`config.mk`:
```
export PLATFORM = ihp-sg13g2
export DESIGN_NAME = fsgnj_arbiter_flat
export DESIGN_NICKNAME = d
export VERILOG_FILES = /design/src/rtl/fsgnj_arbiter_if.sv /design/src/rtl/fsgnj_arbiter.sv /design/src/flat_wrapper.sv
export SDC_FILE = /design/constraint.sdc
export NUM_CORES = 1
export LEC_CHECK = 0
export BUFFER_PORTS_ARGS = -buffer_cell sg13g2_buf_2
export CAP_MARGIN = 10
export CELL_PAD_IN_SITES_DETAIL_PLACEMENT = 1
export CELL_PAD_IN_SITES_GLOBAL_PLACEMENT = 1
export CORE_ASPECT_RATIO = 0.75
export CORE_UTILIZATION = 37
export CTS_BUF_LIST = sg13g2_buf_4
export CTS_CLUSTER_DIAMETER = 80
export CTS_CLUSTER_SIZE = 7
export DETAILED_ROUTE_END_ITERATION = 6
export PLACE_DENSITY_LB_ADDON = 0.2
export SYNTH_ARGS = -nofsm -noshare
export SYNTH_HDL_FRONTEND = slang
export SYNTH_SLANG_ARGS = --single-unit
```
`constraint.sdc`:
```
create_clock -name clk -period 2.43 [get_ports clk]
set_clock_uncertainty 0.1 [all_clocks]
set_input_delay 0.1215 -clock clk [delete_from_list [all_inputs] [get_ports clk]]
set_output_delay 0.1215 -clock clk [all_outputs]
set_load 0.01 [all_outputs]
```
`src/rtl/fsgnj_arbiter_if.sv`:
```
// Handshake bundle for the two-requester sign-injection arbiter.
// The master side drives the requests and res_ready; the slave side is the arbiter.
interface fsgnj_arbiter_if #(
  parameter int TAG_W = 4,
  parameter int CNT_W = 16
);
  logic             req0_valid, req0_ready;
  logic [31:0]      req0_x1, req0_x2;
  logic [1:0]       req0_op;
  logic [TAG_W-1:0] req0_tag;
  logic             req1_valid, req1_ready;
  logic [31:0]      req1_x1, req1_x2;
  logic [1:0]       req1_op;
  logic [TAG_W-1:0] req1_tag;
  logic             res_valid, res_ready;
  logic [31:0]      res_y;
  logic [TAG_W-1:0] res_tag;
  logic             res_src, res_err;
  logic [CNT_W-1:0] cnt0, cnt1;

  modport master (
    output req0_valid, req0_x1, req0_x2, req0_op, req0_tag,
    output req1_valid, req1_x1, req1_x2, req1_op, req1_tag,
    output res_ready,
    input  req0_ready, req1_ready,
    input  res_valid, res_y, res_tag, res_src, res_err, cnt0, cnt1
  );

  modport slave (
    input  req0_valid, req0_x1, req0_x2, req0_op, req0_tag,
    input  req1_valid, req1_x1, req1_x2, req1_op, req1_tag,
    input  res_ready,
    output req0_ready, req1_ready,
    output res_valid, res_y, res_tag, res_src, res_err, cnt0, cnt1
  );
endinterface

```
`src/rtl/fsgnj_arbiter.sv`:
```
// Round-robin arbiter between two requesters feeding a single-stage FSGNJ/N/X unit
// with a skid-free result register and saturating per-requester grant counters.

module fsgnj_lane (
  input  logic [31:0] x1,
  input  logic [31:0] x2,
  input  logic [1:0]  op,
  output logic [31:0] y,
  output logic        err
);
  // Pure bit manipulation: NaN payloads, -0, inf and denormals pass untouched.
  always_comb begin
    y   = x1;
    err = 1'b0;
    case (op)
      2'b00:   y[31] = x2[31];
      2'b01:   y[31] = ~x2[31];
      2'b10:   y[31] = x1[31] ^ x2[31];
      default: err   = 1'b1;
    endcase
  end
endmodule

module fsgnj_arbiter #(
  parameter int TAG_W = 4,
  parameter int CNT_W = 16
) (
  input  logic clk,
  input  logic rstn,
  fsgnj_arbiter_if.slave bus
);
  localparam int NUM_REQ = 2;

  typedef struct packed {
    logic [31:0]      x1;
    logic [31:0]      x2;
    logic [1:0]       op;
    logic [TAG_W-1:0] tag;
  } req_t;

  req_t [NUM_REQ-1:0]             req;
  logic [NUM_REQ-1:0]             vld, gnt;
  logic [NUM_REQ-1:0][31:0]       lane_y;
  logic [NUM_REQ-1:0]             lane_err;
  logic [NUM_REQ-1:0][CNT_W-1:0]  cnt;

  logic             prio, adv, gsrc;
  logic             res_valid, res_src, res_err;
  logic [31:0]      res_y;
  logic [TAG_W-1:0] res_tag;

  assign req[0] = {bus.req0_x1, bus.req0_x2, bus.req0_op, bus.req0_tag};
  assign req[1] = {bus.req1_x1, bus.req1_x2, bus.req1_op, bus.req1_tag};
  assign vld    = {bus.req1_valid, bus.req0_valid};

  genvar i;
  generate
    for (i = 0; i < NUM_REQ; i++) begin : g_lane
      fsgnj_lane u_lane (
        .x1  (req[i].x1),
        .x2  (req[i].x2),
        .op  (req[i].op),
        .y   (lane_y[i]),
        .err (lane_err[i])
      );
    end
  endgenerate

  assign adv = !res_valid || bus.res_ready;

  // Ready is a pure function of valids, result-register state and prio;
  // rstn gating keeps both readies low while reset is held.
  always_comb begin
    gnt = '0;
    if (rstn && adv) begin
      case (vld)
        2'b01:   gnt = 2'b01;
        2'b10:   gnt = 2'b10;
        2'b11:   gnt = prio ? 2'b10 : 2'b01;
        default: gnt = '0;
      endcase
    end
  end

  assign gsrc = gnt[1];

  always_ff @(posedge clk or negedge rstn) begin
    if (!rstn) begin
      res_valid <= 1'b0;
      res_y     <= '0;
      res_tag   <= '0;
      res_src   <= 1'b0;
      res_err   <= 1'b0;
      prio      <= 1'b0;
    end else if (|gnt) begin
      res_valid <= 1'b1;
      res_y     <= lane_y[gsrc];
      res_tag   <= req[gsrc].tag;
      res_src   <= gsrc;
      res_err   <= lane_err[gsrc];
      prio      <= ~gsrc;
    end else if (adv) begin
      res_valid <= 1'b0;
    end
  end

  generate
    for (i = 0; i < NUM_REQ; i++) begin : g_cnt
      always_ff @(posedge clk or negedge rstn) begin
        if (!rstn)
          cnt[i] <= '0;
        else if (gnt[i] && cnt[i] != {CNT_W{1'b1}})
          cnt[i] <= cnt[i] + CNT_W'(1);
      end
    end
  endgenerate

  assign bus.req0_ready = gnt[0];
  assign bus.req1_ready = gnt[1];
  assign bus.res_valid  = res_valid;
  assign bus.res_y      = res_y;
  assign bus.res_tag    = res_tag;
  assign bus.res_src    = res_src;
  assign bus.res_err    = res_err;
  assign bus.cnt0       = cnt[0];
  assign bus.cnt1       = cnt[1];
endmodule
```
`src/flat_wrapper.sv`:
```
// flat-port wrapper written by rule: the top's interface ports become plain ports
module fsgnj_arbiter_flat 
#(
  parameter int TAG_W = 4,
  parameter int CNT_W = 16
)
  (clk, rstn, bus_req0_valid, bus_req0_x1, bus_req0_x2, bus_req0_op, bus_req0_tag, bus_req1_valid, bus_req1_x1, bus_req1_x2, bus_req1_op, bus_req1_tag, bus_res_ready, bus_req0_ready, bus_req1_ready, bus_res_valid, bus_res_y, bus_res_tag, bus_res_src, bus_res_err, bus_cnt0, bus_cnt1);
  fsgnj_arbiter_if #(.TAG_W(TAG_W), .CNT_W(CNT_W)) bus_i ();
  input  logic clk;
  input  logic rstn;
  input wire logic [$bits(bus_i.req0_valid)-1:0] bus_req0_valid;
  input wire logic [$bits(bus_i.req0_x1)-1:0] bus_req0_x1;
  input wire logic [$bits(bus_i.req0_x2)-1:0] bus_req0_x2;
  input wire logic [$bits(bus_i.req0_op)-1:0] bus_req0_op;
  input wire logic [$bits(bus_i.req0_tag)-1:0] bus_req0_tag;
  input wire logic [$bits(bus_i.req1_valid)-1:0] bus_req1_valid;
  input wire logic [$bits(bus_i.req1_x1)-1:0] bus_req1_x1;
  input wire logic [$bits(bus_i.req1_x2)-1:0] bus_req1_x2;
  input wire logic [$bits(bus_i.req1_op)-1:0] bus_req1_op;
  input wire logic [$bits(bus_i.req1_tag)-1:0] bus_req1_tag;
  input wire logic [$bits(bus_i.res_ready)-1:0] bus_res_ready;
  output wire logic [$bits(bus_i.req0_ready)-1:0] bus_req0_ready;
  output wire logic [$bits(bus_i.req1_ready)-1:0] bus_req1_ready;
  output wire logic [$bits(bus_i.res_valid)-1:0] bus_res_valid;
  output wire logic [$bits(bus_i.res_y)-1:0] bus_res_y;
  output wire logic [$bits(bus_i.res_tag)-1:0] bus_res_tag;
  output wire logic [$bits(bus_i.res_src)-1:0] bus_res_src;
  output wire logic [$bits(bus_i.res_err)-1:0] bus_res_err;
  output wire logic [$bits(bus_i.cnt0)-1:0] bus_cnt0;
  output wire logic [$bits(bus_i.cnt1)-1:0] bus_cnt1;
  assign bus_i.req0_valid = bus_req0_valid;
  assign bus_i.req0_x1 = bus_req0_x1;
  assign bus_i.req0_x2 = bus_req0_x2;
  assign bus_i.req0_op = bus_req0_op;
  assign bus_i.req0_tag = bus_req0_tag;
  assign bus_i.req1_valid = bus_req1_valid;
  assign bus_i.req1_x1 = bus_req1_x1;
  assign bus_i.req1_x2 = bus_req1_x2;
  assign bus_i.req1_op = bus_req1_op;
  assign bus_i.req1_tag = bus_req1_tag;
  assign bus_i.res_ready = bus_res_ready;
  assign bus_req0_ready = bus_i.req0_ready;
  assign bus_req1_ready = bus_i.req1_ready;
  assign bus_res_valid = bus_i.res_valid;
  assign bus_res_y = bus_i.res_y;
  assign bus_res_tag = bus_i.res_tag;
  assign bus_res_src = bus_i.res_src;
  assign bus_res_err = bus_i.res_err;
  assign bus_cnt0 = bus_i.cnt0;
  assign bus_cnt1 = bus_i.cnt1;
  fsgnj_arbiter #(.TAG_W(TAG_W), .CNT_W(CNT_W)) u_core (.clk(clk), .rstn(rstn), .bus(bus_i));
endmodule
```
**Word level (Yosys, flattened, before mapping)**

Index checks and enable logic that the tools add are counted.

- Reductions and logical operators: 11
- Shift operators: 0
- Equal/unequal tests: 9
- Magnitude comparators: 1
- $add $sub $neg: 2
- Bitwise logic cells: 5
- Multiplexer cells: 15
- Divide/modulo/power cells: 0
- $mul: 0

Operators by type and width:

| operator | number |
|---|---|
| 2-to-1 mux 32 bit | 2 |
| adder 16 x 1 -> 16 bit (second input constant) | 2 |
| inequality test 16 bit (second input constant) | 2 |
| == test 2 bit (second input constant) | 4 |
| 2-to-1 mux 4 bit | 2 |
| == test 2 x 1 -> 1 bit (second input constant) | 3 |
| 2-to-1 mux 1 bit | 6 |
| one-hot mux 1 bit (3 select lines) | 2 |
| one-hot mux 2 bit (3 select lines) | 1 |
| OR reduction 3 bit | 2 |
| zero test 2 bit | 2 |
| 2-to-1 mux 2 bit | 2 |
| logical AND 1 bit | 3 |
| NOT 1 bit | 3 |
| less-than comparator 1 x 2 -> 1 bit (second input constant) | 1 |
| nonzero test 2 bit | 1 |
| OR reduction 2 bit | 1 |
| bitwise XOR 1 bit | 2 |
| zero test 1 bit | 1 |
| logical OR 1 bit | 1 |

- Latch bits: 0
- Memories kept: 0
- Memory bits (read-only): 0
- RAM bits: 0
- Input bits: 145
- Output and inout port bits: 73
- Word-level logic and storage cells: 51
- Flip-flop bits (word level): 72

**Depth between registers and ports, before layout**

Gate-level depths: netlist of run 1.

- Depth after elaboration: 6
- Gate-level depth with buffers: 7
- Gate-level depth less buffers: 5

**By module**

From an unflattened synthesis of run 1, not the netlist that was laid out.

- Cells, all modules: 408
- Area total of the unflattened synthesis: 6797.5 um^2

Modules (own cells, without submodules):

| module | times used | seq. area each (um^2) | cells each | area an instance (um^2) |
|---|---|---|---|---|
| fsgnj_arbiter | 1 | 3527.2 | 332 | 6213.3 |
| fsgnj_lane | 2 | 0.0 | 38 | 292.1 |

**Worst setup path before layout of run 1**

No wires, ideal clock.

- Path kind: register to register
- Start: register u_core.cnt, in the netlist u_core.bus.cnt0[0]
- End: register u_core.cnt, in the netlist u_core.bus.cnt0[4]
- Data arrival time: 0.968 ns
- Cell stages (with the launch flop): 5
- Path buffers: 0
- Period minus slack after synthesis: 1.190 ns
- Setup slack: 1.240 ns
- Required time: 2.208 ns
- Setup time: 0.122 ns
- Cells stage by stage: dfrbpq_1 -> nand3_1 -> nor4_1 -> and2_1 -> mux2_1

- Cells in the longest elaborated chain, start to end: 2
- Elaborated cells between the ends (all ways): 3
- Those cells by class: add/sub (1); eq/ne (1); reduce/logical (1)

Ends and longest elaborated chain:

| element | line | RTL |
|---|---|---|
| from (decl) | fsgnj_arbiter.sv:45 | `logic [NUM_REQ-1:0][CNT_W-1:0] cnt;` |
| from (signal, indexed assignment) | fsgnj_arbiter.sv:113 | `cnt[i] <= cnt[i] + CNT_W'(1);` |
| branches (longest 2 deep; another with adder 16 x 1 -> 16 bit) | -- |  |

Parallel ways; which one is timed is not known.
A chain may end at the register's enable or synchronous reset.

**Worst setup path after layout of run 1**

- Start: input rstn
- End: register u_core.res_y[4] (netlist: u_core.bus.res_y[4])

- Cells in the longest elaborated chain, start to end: 4
- Elaborated cells between the ends (all ways): 5
- Those cells by class: mux (3); reduce/logical (2)

Ends and longest elaborated chain:

| element | line | RTL |
|---|---|---|
| from (decl) | flat_wrapper.sv:10 | `input logic rstn;` |
| logical AND 1 bit * | fsgnj_arbiter.sv:75 | `if (rstn && adv) begin` |
| 2-to-1 mux 2 bit * | fsgnj_arbiter.sv:75 |  |
| 2-to-1 mux 32 bit (not written as such) (2 in a row) | fsgnj_arbiter.sv:97 | `res_y <= lane_y[gsrc];` |
| to (signal assigned) | fsgnj_arbiter.sv:97 |  |
| to (decl) | fsgnj_arbiter.sv:49 | `logic [31:0] res_y;` |

Every way passes the cells marked *; elsewhere a longest branch is shown, timed or not. The select of a mux whose other input is x is not followed.

==> results of run 1 <==
## stage by stage
stage | std cells | util | power (uW) | worst slack, ns | hold WS (ns)
final | 626 | 0.5658 | 3210 | 0.1845 | 0.03212
after global routing | 626 | 0.5658 | 3361 | 0.04525 | 0.02859
after CTS | 626 | 0.5658 | 3218 | 0.2437 | 0.02423
after detailed placement | 525 | 0.4716 | 2583 | 0.6951 | 0.1900
after global placement | 525 | 0.4716 | 2563 | 0.7390 | 0.1887
after floorplan | 354 | - | 2245 | 1.240 | 0.1185
## how the worst max path moves through the flow
stage | from | endpoint | depth (start not counted)
2_1_floorplan | u_core.bus.cnt0[0] | u_core.bus.cnt0[4] | 4
3_3_place_gp | rstn | u_core.bus.res_y[16] | 9
3_5_place_dp | rstn | u_core.bus.res_y[22] | 9
4_1_cts | rstn | u_core.bus.res_y[16] | 11
5_1_grt | rstn | u_core.bus.res_y[2] | 11
6_report | rstn | u_core.bus.res_y[4] | 11
## logic make-up (layout without fill, tap and decap cells)
| family | Yosys count | after routing |
|---|---|---|
| AO/OA/AOI/OAI | 100 | 100 |
| flip-flops | 72 | 72 |
| buffers and inverters | 63 | 335 |
| AND/OR/NAND/NOR | 100 | 100 |
| multiplexers | 6 | 6 |
| XOR/XNOR | 13 | 13 |
## where the power goes
part	internal (uW)	switching (uW)	total, uW
clock	264	281	546
combinational	342	315	657
sequential	1890	117	2010
total	2500	712	3210
## placed cells by master (no fill, tap or decap), drive strengths merged, types with 2 or more instances in the layout
cell and count:
mux2 6, nor4 7, o21ai 38, nand2b 11, nor2b 2, buf 203, and2 14, a21oi 19
and4 3, and3 2, nor2 9, nor3 4, a21o 4, xnor2 6, xor2 7, nand3 17
or3 2, a22oi 38, dlygate4sd3 76, nand2 12, inv 56, nand4 16, dfrbpq 72
## routing by layer
layer | track usage | part of all wire | vias to the layer above
Metal4 | 0.003831 | 0.027 | 5
Metal5 | 0 | 0.00055 | -
Metal3 | 0.1299 | 0.40 | 51
Metal2 | 0.2405 | 0.57 | 1687
Metal1 | - | - | 1845
## synth_stat cells
| cell type | instances |
|---|---|
| and3_1 | 2 |
| o21ai_1 | 38 |
| or3_1 | 2 |
| nor3_1 | 3 |
| buf_1 | 8 |
| dfrbpq_1 | 72 |
| a21o_1 | 4 |
| and2_1 | 14 |
| nor2_1 | 9 |
| nand2b_1 | 11 |
| nor2b_1 | 2 |
| inv_1 | 46 |
| a221oi_1 | 1 |
| buf_2 | 6 |
| inv_2 | 2 |
| nor3_2 | 1 |
| and4_1 | 3 |
| a21oi_1 | 19 |
| nand4_1 | 16 |
| xnor2_1 | 6 |
| mux2_1 | 6 |
| a22oi_1 | 38 |
| buf_4 | 1 |
| nand3_1 | 17 |
| nor4_1 | 7 |
| nand2_1 | 12 |
| or2_1 | 1 |
| xor2_1 | 7 |
## cell type report
class	instances	area, um^2
clock buffers	17	246.8
clock inverters	8	43.55
fillers	1078	7060
inverters	48	264.9
multi-input cells	219	2243
flip-flops and latches	72	3527
repair buffers	262	2874
## worst max-delay path, delay by kind of cell
kind	cells	cell delay, ns
AO/OA/AOI/OAI	2	0.19
buffers and inverters	7	1.60
AND/OR/NAND/NOR	2	0.39
## registers in the layout, summed over array words and instances, names as in the netlist
register,count
u_core.bus.cnt0,16
u_core.bus.cnt1,16
u_core.bus.res_tag,4
u_core.bus.res_valid,1
u_core.bus.res_y,32
u_core.bus.res_err,1
u_core.prio,1
u_core.bus.res_src,1
==> results.toml, run 1 <==
[grt]
grt_pass1_vias = 3892
antenna_found_initial = 0
grt_pass1_wl_um = 27660
grt-ovfl-total = 0
grt_max_degree = 17
grt_usage = 0.09036

[critical_path]
crit_path_cell_trace = "dlygate4sd3_1 > buf_2 > buf_1 > nand2_1 > or3_1 > inv_2 > buf_1 > buf_1 > a22oi_1 > dlygate4sd3_1 > o21ai_1"
cp-end-kind = "flop"
cp_common_cell = "buf_1"
r2r_setup_slack_ns = 0.31
worstRegToRegCells = 8
slowest_stage = "dlygate4sd3_1"
worstReg2RegStart = "u_core.prio"
critPathMaxStageDelay_ns = 0.42
arrival_ns = 2.30
critPathKind = "input pin to flop"
regToRegEndpoint = "u_core.bus.res_err"
startpoint_type = "input pin"
cp_data_required_time_ns = 2.48
cp_max_fo = 8

[routing]
drt_iter0_drc = 178
vias = 3588
ant_nets = 0
metal2Wirelength_um = 10280
wl_metal4_um = 490
dr_wl_metal3_um = 7286
post-route-drc-count = 0
wl_per_cell_um = 28.87
firstDrtPassIters = 4
drt_wl_total_um = 18070
via_per_inst = 5.732

[sta]
relSlewSlack = 0.7998
final_max_slew_viol_count = 0
final.period_utilization = 0.9241
setup_viol = 0
grt_setup_unrepaired = "no"
fin_crit_ns = 2.246
drv_fanout = 1
hold_viol = 0
worst_slew_pin_slew_ns = 0.5021
max_freq_mhz = 445.3
tns_ns = 0

[min_path]
whs_path_depth = 4
holdPathEnd = "u_core.prio"
min_path_type = "input pin to flop"
min_from = "bus_req1_valid"

[floorplan]
tap_cells = 0
core_um2 = 16260
num_rows = 29
die_h_um = 146.8
start_util = 0.3790
die_w_um = 184.0
die_area_um2 = 27010
pin_count = 218

[yosys]
yosys.area_share.xor_xnor = 0.03063
yosys_warnings = 1
synth.distinct_cells = 28
synth-simple-area-share = 0.1540
synth-seq-cells = 72
synth-compound-area-share = 0.1615
synth_comb_area_leader = "compound AO/OA/AOI/OAI gates"
syn_inst = 354
syn_nets = 499
yosysTopAreaCell = "dfrbpq_1"
muxShareOfSynthArea = 0.01767
yosysSeqAreaShare = 0.5726
synth_top_area_share = 0.5726
netlist_area_um2 = 6162
avgSynthCellArea_um2 = 17.41
synthTopCellsByArea = "dfrbpq_1 57%, a22oi_1 6.7%, o21ai_1 5.6%"

[run]
max_cap_viol_count = 0

[power]
p_leak_uw = 0.4498
power_density_nw_per_um2 = 348.9
irDropWorstVdd_v = 0.004029

[cts]
clock-root-buffer = "buf_4"
ctsHoldBuffers = 76
clock_latency_ns = 0.28
clock_sinks = 72
cts_setup_buffers = 0
clk_pin_slew_ns = 0.05
cts_max_level = 4
cts_resized = 0
cts_buffers = 17
cts_tree = "built"
cts_buffer_depth = 2

[final_layout]
antennaDiodeCount = 0
synthToLayoutAreaGrowth_pct = 49.29
final_area_um2 = 9199
nNetsFinal = 765
final_layout_size_suffix_gt1_frac = 0.2812

[placed_design]
dp_hpwl_um = 12840
place_area_um2 = 7668
gp_congestion = 0.5527
port_buffers = 155

[status]
status = "finished with violations"
violations = "max-fanout violations"
Power figures use the tool's default switching activity.
==> run 2: changes to the inputs <==
- CORE_UTILIZATION: 37 -> 39
- SYNTH_HIERARCHICAL: unset -> 1
==> run 2 against run 1 <==
First-iteration DRC count is 1.7% higher. Combinational power is 6.2% higher. Sequential power hardly changed. Count of clock-buffer cells in the layout stayed put. Sequential share of layout area is 0.56 points lower. Critical path type unchanged. Hold slack worse by 0.015 ns. Synthesized cell count is 15% higher. Critical path depth is 1 lower. The flow still finishes with violations (max-fanout violations).
==> results.toml, run 2 <==
[yosys]
synthTopCellsByArea = "dfrbpq_1 52%, buf_1 7.0%, mux2_1 6.7%"
synth.distinct_cells = 33
syn_nets = 553
avgSynthCellArea_um2 = 16.66
synth_flop_cell = "dfrbpq_1"
yosysTopAreaCell = "dfrbpq_1"
yosys_warnings = 6
synthTopCellsByCount = "72 x dfrbpq_1, 66 x buf_1, 38 x inv_1, 34 x o21ai_1, 28 x a22oi_1"
netlist_area_um2 = 6799
syn_inst = 408
yosysSeqAreaShare = 0.5189
yosysMostFrequentCell = "dfrbpq_1"
synth_top_area_share = 0.5189
synth-seq-cells = 72

[placed_design]
gp_congestion = 0.5644
pre_cts_slack_ns = 0.8016
dp_hpwl_um = 12720
place_area_um2 = 7836
place_inst = 521
port_buffers = 155

[critical_path]
regToRegEndpoint = "u_core/bus.res_y[25]"
crit_path_cell_trace = "dlygate4sd3_1 > buf_2 > buf_1 > nand4_1 > inv_8 > buf_1 > buf_1 > a22oi_1 > dlygate4sd3_1 > o21ai_1"
worstReg2RegStart = "u_core/bus.res_valid"
cp-end-kind = "flop"
r2r_setup_slack_ns = 0.47
startpoint_type = "input pin"
arrival_ns = 2.13
slowest_stage = "dlygate4sd3_1"
critPathLaunch = "rstn"
critPathKind = "input pin to flop"
crit_family = "buffers and inverters"
worstRegToRegCells = 9
endpoint = "u_core/bus.res_y[30]"
cp_common_cell = "buf_1"
critPathMaxStageDelay_ns = 0.42
path_depth = 10
cp_max_fo = 8
path_buf_inv = 7
cp_data_required_time_ns = 2.48

[cts]
clock-root-buffer = "buf_4"
clock_latency_ns = 0.29
cts_buffer_depth = 2
cts_tree = "built"
cts_buffers = 17
clock_sinks = 72
cts_setup_buffers = 0
clk_pin_slew_ns = 0.04
cts_max_level = 4

[routing]
vias = 3440
ant_nets = 0
via_per_inst = 5.548
wl_per_cell_um = 28.85
drt_wl_total_um = 17890
post-route-drc-count = 0
drt_iter0_drc = 181
firstDrtPassIters = 4

[final_layout]
final_area_um2 = 9335
seq_area_um2 = 3527
largest_register = "u_core/bus.res_y"
final_cell_mix = "158 x buf_2, 74 x dlygate4sd3_1, 72 x dfrbpq_1, 46 x inv_1"
synthToLayoutAreaGrowth_pct = 37.31
nNetsFinal = 759
multiInputGateArea_um2 = 2379
antennaDiodeCount = 0
stdcell_count = 620
fillers = 1098
largest_reg_flops = 32
final_common_cell = "buf_2"
final_layout_size_suffix_gt1_frac = 0.2952

[min_path]
whs_path_depth = 3
min_path_type = "input pin to flop"

[sta]
grt_setup_unrepaired = "no"
worst_slew_pin_slew_ns = 0.5617
drv_fanout = 1
final_max_slew_viol_count = 0
tns_ns = 0
hold_viol = 0
max_freq_mhz = 479.8
final.period_utilization = 0.8576
fin_crit_ns = 2.084
setup_viol = 0
postLayoutSetupSlackWorst_ns = 0.3460
relSlewSlack = 0.7760

[power]
irDropWorstVdd_v = 0.004932
power_density_nw_per_um2 = 348.7
p_leak_uw = 0.4724

[floorplan]
pin_count = 218
die_h_um = 149.3
tap_cells = 0
die_area_um2 = 27990
core_um2 = 16680
die_w_um = 187.5
start_util = 0.4076
num_rows = 29

[grt]
antenna_found_initial = 0
grt_usage = 0.08629
grt_pass1_vias = 3833
grt_max_degree = 17
grt-ovfl-total = 0
grt_pass1_wl_um = 27090

[status]
violations = "max-fanout violations"
status = "finished with violations"

[run]
max_cap_viol_count = 0
[run 2: worst min path at each step]
stage / from / endpoint
after floorplan: rstn / u_core/bus.cnt0[0]
after global placement: u_core/bus.res_y[9] / u_core/bus.res_y[9]
after detailed placement: u_core/bus.res_y[23] / u_core/bus.res_y[23]
after CTS: bus_req0_x1[20] / u_core/bus.res_y[20]
after global routing: bus_req0_x1[20] / u_core/bus.res_y[20]
final: bus_req0_x1[20] / u_core/bus.res_y[20]
[run 2: logic make-up (layout without fill, tap and decap cells)]
logic type      Yosys count  in the layout  share of synthesized area
xor+xnor                  9              9                    0.01922
mux                      25             25                    0.06673
simple gates            104            104                     0.1505
buf+inv                 120            332                     0.1313
flops                    72             72                     0.5189
compound gates           78             78                     0.1133
[run 2: layer usage]
layer / wire length (um) / vias up / track usage
Metal1: - / 1817 / -
Metal2: 10210 / 1591 / 0.2343
Metal3: 7474 / 32 / 0.1258
Metal5: 0 / - / 0
Metal4: 200 / 0 / 0
[run 2: worst min-delay path, stage by stage]
cell and delay [ns]:
buf_2 0.05, mux2_1 0.09, mux2_1 0.09
[run 2: final cells by class]
class | instances | share of cell area
Sequential cell | 72 | 0.3778
Multi-Input combinational cell | 216 | 0.2548
Inverter | 40 | 0.02527
Timing Repair Buffer | 267 | 0.3110
Clock inverter | 8 | 0.004665
Clock buffer | 17 | 0.02643
[run 2: stage by stage]
| step | hold slack, ns | util | power [uW] |
|---|---|---|---|
| final | 0.01701 | 0.5597 | 3255 |
| after global placement | 0.1896 | 0.4698 | 2586 |
| after CTS | 0.0002430 | 0.5567 | 3261 |
| after detailed placement | 0.1923 | 0.4698 | 2610 |
| after global routing | 0.003120 | 0.5597 | 3410 |
| after floorplan | 0.1185 | - | 2297 |
[run 2: power by group]
part           switching, uW  internal (uW)
logic                    318            380
registers                117           1890
clock network            282            264
[run 2: what timing repair did]
item	CTS	global route
hold buffers	71	3
resized for setup	0	0
endpoints found under the hold margin	39	3
